File: src/rtl/ddr_single_access.sv
// Single-word DDR3 debug access engine in the MIG ui_clk domain.
// Arbitrates for the app port, then runs one masked write or one read and pulses done.
module ddr_single_access #(
    parameter int pAPP_DATA_WIDTH = 128,
    parameter int pLANE_LSB       = 3,
    parameter int pTIMEOUT        = 1023
) (
    input  logic                           ui_clk,
    input  logic                           reset_n,
    input  logic                           ddr_single_write,
    input  logic                           ddr_single_read,
    input  logic [29:0]                    ddr_single_address,
    input  logic [63:0]                    ddr_single_write_data,
    output logic [63:0]                    ddr_single_read_data,
    output logic                           ddr_single_done,
    output logic                           O_timeout,
    output logic                           O_arb_req,
    input  logic                           I_arb_grant,
    output logic [29:0]                    app_addr,
    output logic [2:0]                     app_cmd,
    output logic                           app_en,
    input  logic                           app_rdy,
    output logic [pAPP_DATA_WIDTH-1:0]     app_wdf_data,
    output logic [pAPP_DATA_WIDTH/8-1:0]   app_wdf_mask,
    output logic                           app_wdf_wren,
    output logic                           app_wdf_end,
    input  logic                           app_wdf_rdy,
    input  logic [pAPP_DATA_WIDTH-1:0]     app_rd_data,
    input  logic                           app_rd_data_valid
);

    localparam int NLANES    = pAPP_DATA_WIDTH / 64;
    localparam int LANE_BITS = $clog2(NLANES);
    localparam int LANE_W    = (LANE_BITS > 0) ? LANE_BITS : 1;
    localparam int CNT_W     = $clog2(pTIMEOUT + 1);
    localparam logic [CNT_W-1:0] CNT_LAST  = CNT_W'(pTIMEOUT - 1);
    localparam logic [29:0]      ADDR_KEEP = ~((30'd1 << (pLANE_LSB + LANE_BITS)) - 30'd1);
    localparam logic [2:0]       CMD_WR    = 3'b000;
    localparam logic [2:0]       CMD_RD    = 3'b001;

    typedef enum logic [2:0] {
        S_IDLE,
        S_ARB,
        S_WR,
        S_RD_CMD,
        S_RD_WAIT,
        S_DONE
    } state_t;

    state_t                      state;
    logic                        armed;
    logic                        op_write;
    logic [LANE_W-1:0]           lane;
    logic [LANE_W-1:0]           req_lane;
    logic [CNT_W-1:0]            cnt;
    logic [pAPP_DATA_WIDTH/8-1:0] req_mask;
    logic [63:0]                 lane_word;
    logic                        start_op;
    logic                        timeout_hit;
    logic                        en_next;
    logic                        wren_next;

    assign req_lane    = (NLANES > 1) ? ddr_single_address[pLANE_LSB +: LANE_W] : '0;
    assign start_op    = armed && (ddr_single_write || ddr_single_read);
    assign timeout_hit = (cnt == CNT_LAST);
    // Each half of the write handshake retires independently; the state waits for both.
    assign en_next     = app_en && !app_rdy;
    assign wren_next   = app_wdf_wren && !app_wdf_rdy;

    // Only the addressed 64-bit lane is unmasked; the data is replicated across all lanes.
    always_comb begin
        req_mask = '1;
        for (int i = 0; i < NLANES; i++) begin
            if (LANE_W'(i) == req_lane) req_mask[i*8 +: 8] = 8'h00;
        end
    end

    always_comb begin
        lane_word = app_rd_data[63:0];
        for (int i = 0; i < NLANES; i++) begin
            if (LANE_W'(i) == lane) lane_word = app_rd_data[i*64 +: 64];
        end
    end

    always_ff @(posedge ui_clk) begin
        if (!reset_n) begin
            state                <= S_IDLE;
            armed                <= 1'b1;
            op_write             <= 1'b0;
            lane                 <= '0;
            cnt                  <= '0;
            ddr_single_read_data <= '0;
            ddr_single_done      <= 1'b0;
            O_timeout            <= 1'b0;
            O_arb_req            <= 1'b0;
            app_addr             <= '0;
            app_cmd              <= '0;
            app_en               <= 1'b0;
            app_wdf_data         <= '0;
            app_wdf_mask         <= '1;
            app_wdf_wren         <= 1'b0;
            app_wdf_end          <= 1'b0;
        end else begin
            // NOTE: done defaults low every cycle so setting it on DONE entry yields a single-cycle pulse.
            ddr_single_done <= 1'b0;
            cnt             <= cnt + CNT_W'(1);
            // Re-arm only after both level requests are seen low, so a held request cannot retrigger.
            if (!ddr_single_write && !ddr_single_read) armed <= 1'b1;

            case (state)
                S_IDLE: begin
                    cnt <= '0;
                    if (start_op) begin
                        armed     <= 1'b0;
                        op_write  <= ddr_single_write;
                        lane      <= req_lane;
                        app_addr  <= ddr_single_address & ADDR_KEEP;
                        app_cmd   <= ddr_single_write ? CMD_WR : CMD_RD;
                        O_timeout <= 1'b0;
                        O_arb_req <= 1'b1;
                        if (ddr_single_write) begin
                            app_wdf_data <= {NLANES{ddr_single_write_data}};
                            app_wdf_mask <= req_mask;
                        end
                        state <= S_ARB;
                    end
                end

                S_ARB: begin
                    if (I_arb_grant) begin
                        cnt    <= '0;
                        app_en <= 1'b1;
                        if (op_write) begin
                            app_wdf_wren <= 1'b1;
                            app_wdf_end  <= 1'b1;
                            state        <= S_WR;
                        end else begin
                            state <= S_RD_CMD;
                        end
                    end else if (timeout_hit) begin
                        O_timeout       <= 1'b1;
                        O_arb_req       <= 1'b0;
                        ddr_single_done <= 1'b1;
                        state           <= S_DONE;
                    end
                end

                S_WR: begin
                    app_en       <= en_next;
                    app_wdf_wren <= wren_next;
                    app_wdf_end  <= wren_next;
                    if (!en_next && !wren_next) begin
                        O_arb_req       <= 1'b0;
                        ddr_single_done <= 1'b1;
                        state           <= S_DONE;
                    end else if (timeout_hit) begin
                        app_en          <= 1'b0;
                        app_wdf_wren    <= 1'b0;
                        app_wdf_end     <= 1'b0;
                        O_timeout       <= 1'b1;
                        O_arb_req       <= 1'b0;
                        ddr_single_done <= 1'b1;
                        state           <= S_DONE;
                    end
                end

                S_RD_CMD: begin
                    if (app_rdy) begin
                        app_en <= 1'b0;
                        cnt    <= '0;
                        state  <= S_RD_WAIT;
                    end else if (timeout_hit) begin
                        app_en          <= 1'b0;
                        O_timeout       <= 1'b1;
                        O_arb_req       <= 1'b0;
                        ddr_single_done <= 1'b1;
                        state           <= S_DONE;
                    end
                end

                S_RD_WAIT: begin
                    if (app_rd_data_valid) begin
                        ddr_single_read_data <= lane_word;
                        O_arb_req            <= 1'b0;
                        ddr_single_done      <= 1'b1;
                        state                <= S_DONE;
                    end else if (timeout_hit) begin
                        O_timeout       <= 1'b1;
                        O_arb_req       <= 1'b0;
                        ddr_single_done <= 1'b1;
                        state           <= S_DONE;
                    end
                end

                S_DONE: begin
                    cnt   <= '0;
                    state <= S_IDLE;
                end

                default: state <= S_IDLE;
            endcase
        end
    end

endmodule

File: config.mk
export PLATFORM = ihp-sg13g2
export DESIGN_NAME = ddr_single_access
export DESIGN_NICKNAME = d
export VERILOG_FILES = /design/src/rtl/ddr_single_access.sv
export SDC_FILE = /design/constraint.sdc
export NUM_CORES = 1
export LEC_CHECK = 0
export BUFFER_PORTS_ARGS = -buffer_cell sg13g2_buf_2
export CORE_UTILIZATION = 31
export CTS_CLUSTER_SIZE = 6
export DETAILED_ROUTE_END_ITERATION = 10
export GPL_ROUTABILITY_DRIVEN = 0
export PLACE_DENSITY = 0.64
export SLEW_MARGIN = 20
export SYNTH_ARGS = -nofsm -noshare
export SYNTH_HDL_FRONTEND = slang
export SYNTH_SLANG_ARGS = --single-unit
File: constraint.sdc
create_clock -name ui_clk -period 1.6 [get_ports ui_clk]
set_input_delay 0 -clock ui_clk [delete_from_list [all_inputs] [get_ports ui_clk]]
set_output_delay 0 -clock ui_clk [all_outputs]
set_load 0.01 [all_outputs]
Yosys cells after proc, flatten, opt, wreduce, memory -nomap -nowiden
Cells that the tools add are included.
{"block": "op_classes", "add_sub_neg": 1, "muxes": 49, "reduce_logical": 24, "eq_ne": 14}
{"cell": "64-bit two-way mux", "count": 1}
{"cell": "1-bit two-way mux", "count": 31}
{"cell": "10-bit one-hot mux with 3 select lines", "count": 1}
{"cell": "10-bit two-way mux", "count": 2}
{"cell": "3-bit two-way mux", "count": 6}
{"cell": "8-bit two-way mux", "count": 2}
{"cell": "3-bit one-hot mux with 5 select lines", "count": 1}
{"cell": "2-bit inequality test, second input constant", "count": 7}
{"cell": "10-bit by 1-bit adder with 10-bit output, second input constant", "count": 1}
{"cell": "10-bit equality test, second input constant", "count": 1}
{"cell": "1-bit one-hot mux with 5 select lines", "count": 2}
{"cell": "3-bit AND reduction", "count": 3}
{"cell": "3-bit by 2-bit equality test with 1-bit output, second input constant", "count": 2}
{"cell": "3-bit equality test, second input constant", "count": 2}
{"cell": "1-bit logical NOT", "count": 6}
{"cell": "6-bit AND reduction", "count": 1}
{"cell": "1-bit logical AND", "count": 5}
{"cell": "5-bit nonzero test", "count": 1}
{"cell": "1-bit one-hot mux with 4 select lines", "count": 1}
{"cell": "2-bit AND reduction", "count": 2}
{"cell": "4-bit AND reduction", "count": 1}
{"cell": "3-bit by 1-bit equality test with 1-bit output, second input constant", "count": 1}
{"cell": "3-bit logical NOT", "count": 1}
{"cell": "3-bit inequality test, second input constant", "count": 1}
{"cell": "other kinds (6)", "count": 6}
{"block": "totals", "wordCells": 103, "register_bits": 258, "input_bits": 230, "output_inout_bits": 247}

Longest topological paths before layout
Gate-level depths: netlist of run 1.
{"block": "logic_depth", "word_depth": 6, "mapped_depth": 11, "mapped_depth_nobuf": 5}

Worst setup path after synthesis of run 1
OpenSTA, ideal clock, no wires.
{"block": "synth_path", "path_type": "register to register", "from": "register state[2]", "to": "register app_wdf_data[112]", "path_buffers": 6, "setup_time_ns": 0.131, "required_ns": 1.469, "arrival_time_ns": 0.982, "path_slack_ns": 0.487, "stages_incl_launch_ff": 12, "period_less_slack_ns": 1.113, "cell_sequence": "dfrbpq_1 > buf_4 > or3_1 > buf_4 > nor2_2 > buf_4 > nand2_2 > buf_4 > buf_16 > buf_16 > nand2_2 > a21oi_2"}
{"block": "synth_via", "elab_chain_cells": 2}
{"item": "start, declared", "line": "50", "rtl": "state_t state;"}
{"item": "start signal, assigned", "line": "87", "rtl": "state <= S_IDLE;"}
{"item": "start signal, assigned", "line": "125", "rtl": "state <= S_ARB;"}
{"item": "start signal, assigned", "line": "136", "rtl": "state <= S_WR;"}
{"item": "3-bit logical NOT", "line": "110", "rtl": "case (state)"}
{"item": "3-bit AND reduction (no line)"}
{"item": "end signal, assigned", "line": "122", "rtl": "app_wdf_data <= {NLANES{ddr_single_write_data}};"}
{"item": "end, declared", "line": "23", "rtl": "output logic [pAPP_DATA_WIDTH-1:0] app_wdf_data,"}
Every way passes these cells.
A chain may end at the register's enable or synchronous reset.

Worst setup path in the final report of run 1
{"block": "layout_path", "from": "register state[0]", "to": "register app_wdf_data[64]"}
The elaborated chain is that of the path after synthesis.

==> impl_metrics.csv, run 1 <==
group,metric,value,unit
run_status,status,"finished with violations",
run_status,violations,"fanout limit",
place,place_area,0.0217,mm²
global_route,track_usage,9.28,%
layout,drive_gt1_share,29.8,%
power,peakVddDrop,9.44,mV
clocking,cts.sinks,178,
drt,wl_per_cell,26.3,µm
place,place_ws,0.226,ns
drt,ant_nets,0,
die,core,0.0525,mm²
global_route,grt_max_degree,17,
die,row_count,60,
timing,rsz0062_at_grt,"false",
global_route,antenna_found_initial,0,
run,cap_violations,0,
timing,min_period_over_period,93.7,%
layout,post-route-util,51.5,%
synth,synth_top_cell_by_area,"dfrbpq_1",
synth,syn_area_per_cell,15.7,µm²
place,dpl.cell_count,1680,
drt,viasPerCell,5.08,
layout,seq_area,0.00872,mm²
setup_path,path_common_cell,"buf_8",
synth,yosys_warnings,1,
layout,num_antenna_cells,0,
synth,yosysSeqAreaShare,52.3,%
hold_path,hp-class,"in -> reg",
die,die_w,267,µm
clocking,h-tree-depth,5,
global_route,overflow,0,
timing,slew_violations,0,
timing,hold_viol_final,0,
power,finalPower,12.6,mW
synth,synth.cell_area,0.0167,mm²
drt,drt-total-wl,52.0,mm
timing,worst_pin_slew,0.228,ns
layout,multi_input_area,0.00621,mm²
clocking,cts-root-buf,"buf_8",
setup_path,startpoint_type,"flop",
clocking,cts_setup_buffers,0,
power,p_per_area,465,mW/mm²
layout,fill_cells,2921,
synth,yosys.area.top_type_share,52.3,%
die,die-area,0.0712,mm²
synth,synthTopCellsByArea,"dfrbpq_1 (52%), a21oi_1 (12%), nor2_1 (6.5%), buf_1 (5.7%), nor2b_1 (3.7%)",
layout,finalNonFillerCells,1973,
setup_path,worstPathCellList,"or3_1 -> nor2_2 -> buf_8 -> buf_8 -> buf_2 -> nand3_1 -> dlygate4sd3_1 -> a21oi_1",
die,io_pins,477,
layout,syn_to_final_growth,62.2,%
die,fp.dieH,267,µm
die,start_util,31.8,%
setup_path,crit_type,"reg -> reg",
setup_path,cp_slowest_cell,"dlygate4sd3_1",
setup_path,worst-path-buf-inv,4,
clocking,cts_tree,"built",
die,taps,0,
timing,hold_slack,0.0322,ns
drt,vias,10000,
timing,relSlewSlack,90.9,%
setup_path,cp_slowest_stage_delay,0.39,ns
synth,synth-seq-cells,178,
timing,timing.final.ws_setup,0.100,ns
layout,final_nets,2191,
clocking,clock_latency,0.37,ns
timing,drv_fanout,1,
synth,synthCells,1064,
place,place.port_buffers,467,
timing,fmaxAchievable,0.667,GHz
global_route,first_global_vias,10600,
synth,synth_cell_types,36,
drt,drc_errors,0,
clocking,cts_buffers,49,
layout,final_cell_area,0.0270,mm²
setup_path,cp_data_required_time,1.83,ns
clocking,clockBufferDepth,3,
timing,fin_tns_setup,0,ns
global_route,grt_pass1_wl,77.4,mm
place,place_hpwl,37.6,mm
timing,setup_violations,0,
setup_path,cp-end-kind,"flop",
drt,drt_iter0_drc,508,
drt,drtPass1Iterations,4,
setup_path,crit_path_max_fanout,8,
power,leakage,1820,nW
setup_path,cp_top_family,"buffers and inverters",
setup_path,worstPathArrival,1.73,ns
clocking,clkSlewWorstSetupHoldPaths,0.03,ns
timing,skew,0.00534,ns
timing,min_period,1.50,ns
## state kept, by name, indices dropped and copies added (netlist names)
signal	flops
lane	1
app_addr	26
app_cmd	1
app_wdf_mask	2
app_wdf_end	1
O_timeout	1
ddr_single_read_data	64
armed	1
state	3
O_arb_req	1
op_write	1
app_wdf_data	64
cnt	10
ddr_single_done	1
app_en	1
## cell usage after synthesis
| cell type | count |
|---|---|
| xor2_1 | 5 |
| nand4_1 | 3 |
| or3_1 | 1 |
| buf_1 | 132 |
| buf_8 | 9 |
| inv_2 | 1 |
| and3_1 | 1 |
| tielo | 1 |
| dfrbpq_1 | 178 |
| and4_1 | 2 |
| nor4_1 | 1 |
| or2_1 | 3 |
| buf_2 | 14 |
| nand2_2 | 21 |
| nor3_1 | 3 |
| or4_1 | 1 |
| nand3_1 | 67 |
| a221oi_1 | 2 |
| tiehi | 1 |
| nand3b_1 | 1 |
| buf_4 | 17 |
| nand2b_1 | 4 |
| o21ai_1 | 44 |
| inv_1 | 6 |
| nor2b_1 | 68 |
| a21o_1 | 2 |
| mux2_1 | 1 |
| and2_1 | 3 |
| xnor2_1 | 4 |
| nor2_2 | 2 |
| buf_16 | 3 |
| a21oi_2 | 20 |
| nand2_1 | 80 |
| a21oi_1 | 212 |
| a22oi_1 | 1 |
| nor2_1 | 150 |
## worst register-to-register path: stages (launching register included)
cell	delay, ns
dfrbpq_2	0.21
or3_1	0.18
nor2_2	0.11
buf_8	0.11
buf_8	0.08
buf_2	0.12
nand3_1	0.09
dlygate4sd3_1	0.39
a21oi_1	0.08
## path summary, 6_finish.rpt
check / to / start / depth (start not counted) / slack (ns)
worst max-delay path: app_wdf_data[64] / state[0] / 8 / 0.10
worst min-delay path: app_wdf_data[80] / ddr_single_write / 4 / 0.03
worst max register to register: app_wdf_data[64] / state[0] / 8 / 0.10
worst min register to register: ddr_single_read_data[21] / ddr_single_read_data[21] / 2 / 0.30
## power by group
part	switching, mW	internal [mW]
sequential	0.0974	6.26
combinational	0.801	0.939
clock	1.48	2.99
total	2.37	10.2
## cell usage in the layout, fill, tap and decap left out, types with 20 or more instances in the layout
master,count
buf_8,38
nor2_1,150
nand2_1,80
nor2b_1,68
buf_2,487
o21ai_1,44
inv_1,20
nand3_1,67
a21oi_2,20
nand2_2,21
buf_1,117
a21oi_1,212
dfrbpq_1,176
tiehi,178
dlygate4sd3_1,230
## repair_timing
action,in CTS,in global routing
endpoints found under the setup margin,0,30
hold buffers,230,0
gates resized for setup,0,8
hold endpoints to repair,167,0
## routing by layer
layer | wire length [µm] | share of wire (%) | vias up | track usage, %
Metal4 | 1440 | 2.8 | 0 | 0.276
Metal5 | 0 | 0 | - | 0
Metal1 | - | - | 5211 | -
Metal2 | 27100 | 52 | 4582 | 22.8
Metal3 | 23400 | 45 | 235 | 14.9
## final cells by class
class	count	area share, %
sequential	178	32.3
timing repair buffer	839	33.8
multi-input combinational	702	23.0
clock buffer	49	5.56
inverter	7	0.148
clock inverter	14	0.282
tie	184	4.94
## cells by family after synthesis
group / after synthesis / share of synthesized area [%]
buffers and inverters: 182 / 10.3
and+or+nand+nor: 411 / 20.3
DFF: 178 / 52.3
AOI/OAI and AO/OA: 281 / 16.1
other: 2 / 0.0871
xor gates and xnor gates: 9 / 0.784
muxes: 1 / 0.109
Note: power is estimated with default switching activity, not from simulation.
==> inputs of run 2 (changes only) <==
--- a/config.mk
+++ b/config.mk
@@ -11,5 +11,5 @@
 export DETAILED_ROUTE_END_ITERATION = 10
 export GPL_ROUTABILITY_DRIVEN = 0
-export PLACE_DENSITY = 0.64
+export PLACE_DENSITY = 0.58
 export SLEW_MARGIN = 20
 export SYNTH_ARGS = -nofsm -noshare
==> constraint.sdc (replaced) <==
create_clock -name ui_clk -period 1.6 [get_ports ui_clk]
set_input_delay 0.48 -clock ui_clk [delete_from_list [all_inputs] [get_ports ui_clk]]
set_output_delay 0.48 -clock ui_clk [all_outputs]
set_load 0.01 [all_outputs]
==> run 2 against run 1 <==
Compared with the run above:
- largest power group unchanged
- clock skew rose by 0.0015 ns
- die area did not move
- the flow still finishes with violations (fanout limit)
- highest routed layer unchanged
- setup slack improved by 0.13 ns
==> impl_metrics.csv, run 2 (synthesis gave the netlist of run 1 again) <==
group,metric,value,unit
die,core,0.0525,mm²
power,p_per_area,517,mW/mm²
setup_path,worstPathArrival,0.89,ns
drt,viasPerCell,4.88,
layout,syn_to_final_growth,40.1,%
layout,final_nets,1959,
setup_path,cp-end-kind,"output pin",
layout,layout_commonest_cell,"buf_2",
clocking,cts_setup_buffers,0,
layout,final_cell_mix,"buf_2 (483), a21oi_1 (212), dfrbpq_1 (178), tiehi (178), nor2_1 (150)",
drt,drtPass1Iterations,4,
clocking,ctsHoldBuffers,0,
global_route,first_global_vias,9176,
timing,worst_pin_slew,0.212,ns
setup_path,cp_data_required_time,1.12,ns
clocking,cts_tree,"built",
power,leakage,1950,nW
timing,min_period_over_period,85.9,%
clocking,clock_latency,0.37,ns
drt,drt_iter0_drc,355,
power,finalPower,12.1,mW
layout,num_antenna_cells,0,
die,fp.dieH,267,µm
timing,hold_viol_final,0,
layout,multi_input_area,0.00621,mm²
timing,fmaxAchievable,0.728,GHz
layout,post-route-util,44.5,%
layout,drive_gt1_share,33.9,%
drt,vias,8492,
drt,wl_per_cell,25.4,µm
global_route,antenna_found_initial,0,
timing,min_period,1.37,ns
layout,seq_area,0.00872,mm²
timing,drv_fanout,1,
power,peakVddDrop,8.70,mV
clocking,cts-root-buf,"buf_8",
global_route,track_usage,7.99,%
timing,slew_violations,0,
timing,rsz0062_at_grt,"false",
clocking,post_cts_resized,0,
timing,skew,0.00685,ns
clocking,clkSlewWorstSetupHoldPaths,0.03,ns
run_status,status,"finished with violations",
clocking,cts_buffers,49,
run,cap_violations,0,
setup_path,crit_type,"reg -> out",
die,row_count,60,
place,place_area,0.0218,mm²
timing,setup_violations,0,
global_route,grt_max_degree,17,
setup_path,startpoint_type,"flop",
clocking,cts.sinks,178,
drt,drc_errors,0,
clocking,clockBufferDepth,3,
die,io_pins,477,
global_route,overflow,0,
drt,ant_nets,0,
setup_path,crit_path_max_fanout,8,
timing,relSlewSlack,91.6,%
die,die_w,267,µm
hold_path,hp-class,"in -> reg",
die,die-area,0.0712,mm²
die,start_util,31.8,%
global_route,grt_pass1_wl,66.0,mm
layout,final_cell_area,0.0234,mm²
run_status,violations,"fanout limit",
die,taps,0,
place,place.port_buffers,467,
layout,fill_cells,3262,
layout,reg_top3,"app_wdf_data (64), ddr_single_read_data (64), app_addr (26)",
place,place_hpwl,37.2,mm
drt,drt-total-wl,44.3,mm
clocking,h-tree-depth,5,
run 2: per-stage QoR:
step / setup WS [ns] / setup TNS (ns) / std cells / hold slack (ns)
4_1_cts: 0.181 / 0 / 1741 / 0.248
5_1_grt: 0.131 / 0 / 1741 / 0.241
3_3_place_gp: 0.0325 / 0 / 1678 / 0.283
2_1_floorplan: 0.235 / 0 / 1246 / 0.291
6_report: 0.226 / 0 / 1741 / 0.278
3_5_place_dp: -0.00290 / -0.00290 / 1678 / 0.287
run 2: critical path, stage by stage, from the launching register on:
cell and delay (ns):
dfrbpq_1 0.18, buf_1 0.20, buf_2 0.15
run 2: worst paths after layout:
check                         start          endpoint  slack, ns  cells after the start
min          ddr_single_address[29]      app_addr[29]       0.28                      3
max                app_wdf_mask[14]  app_wdf_mask[11]       0.23                      2
max reg2reg                state[1]   ddr_single_done       0.28                      6
min reg2reg               O_timeout         O_timeout       0.29                      2
run 2: per-layer routing:
| metal | routed length, µm | GRT usage, % | vias up | part of all wire, % |
|---|---|---|---|---|
| Metal1 | - | - | 4748 | - |
| Metal2 | 21800 | 17.8 | 3705 | 49 |
| Metal5 | 0 | 0 | - | 0 |
| Metal4 | 111 | 0.00600 | 0 | 0.25 |
| Metal3 | 22300 | 14.4 | 39 | 50 |
run 2: layout make-up:
type | instances | area share (%)
flip-flops and latches | 178 | 37.3
tie cells | 184 | 5.72
repair buffers | 607 | 23.4
multi-input cells | 702 | 26.6
inverters | 7 | 0.171
clock inverters | 14 | 0.326
clock buffers | 49 | 6.44
run 2: power breakdown:
part	switching (mW)	total, mW	internal, mW
registers	0.0953	6.35	6.26
clock network	1.48	4.48	2.99
logic	0.689	1.24	0.553
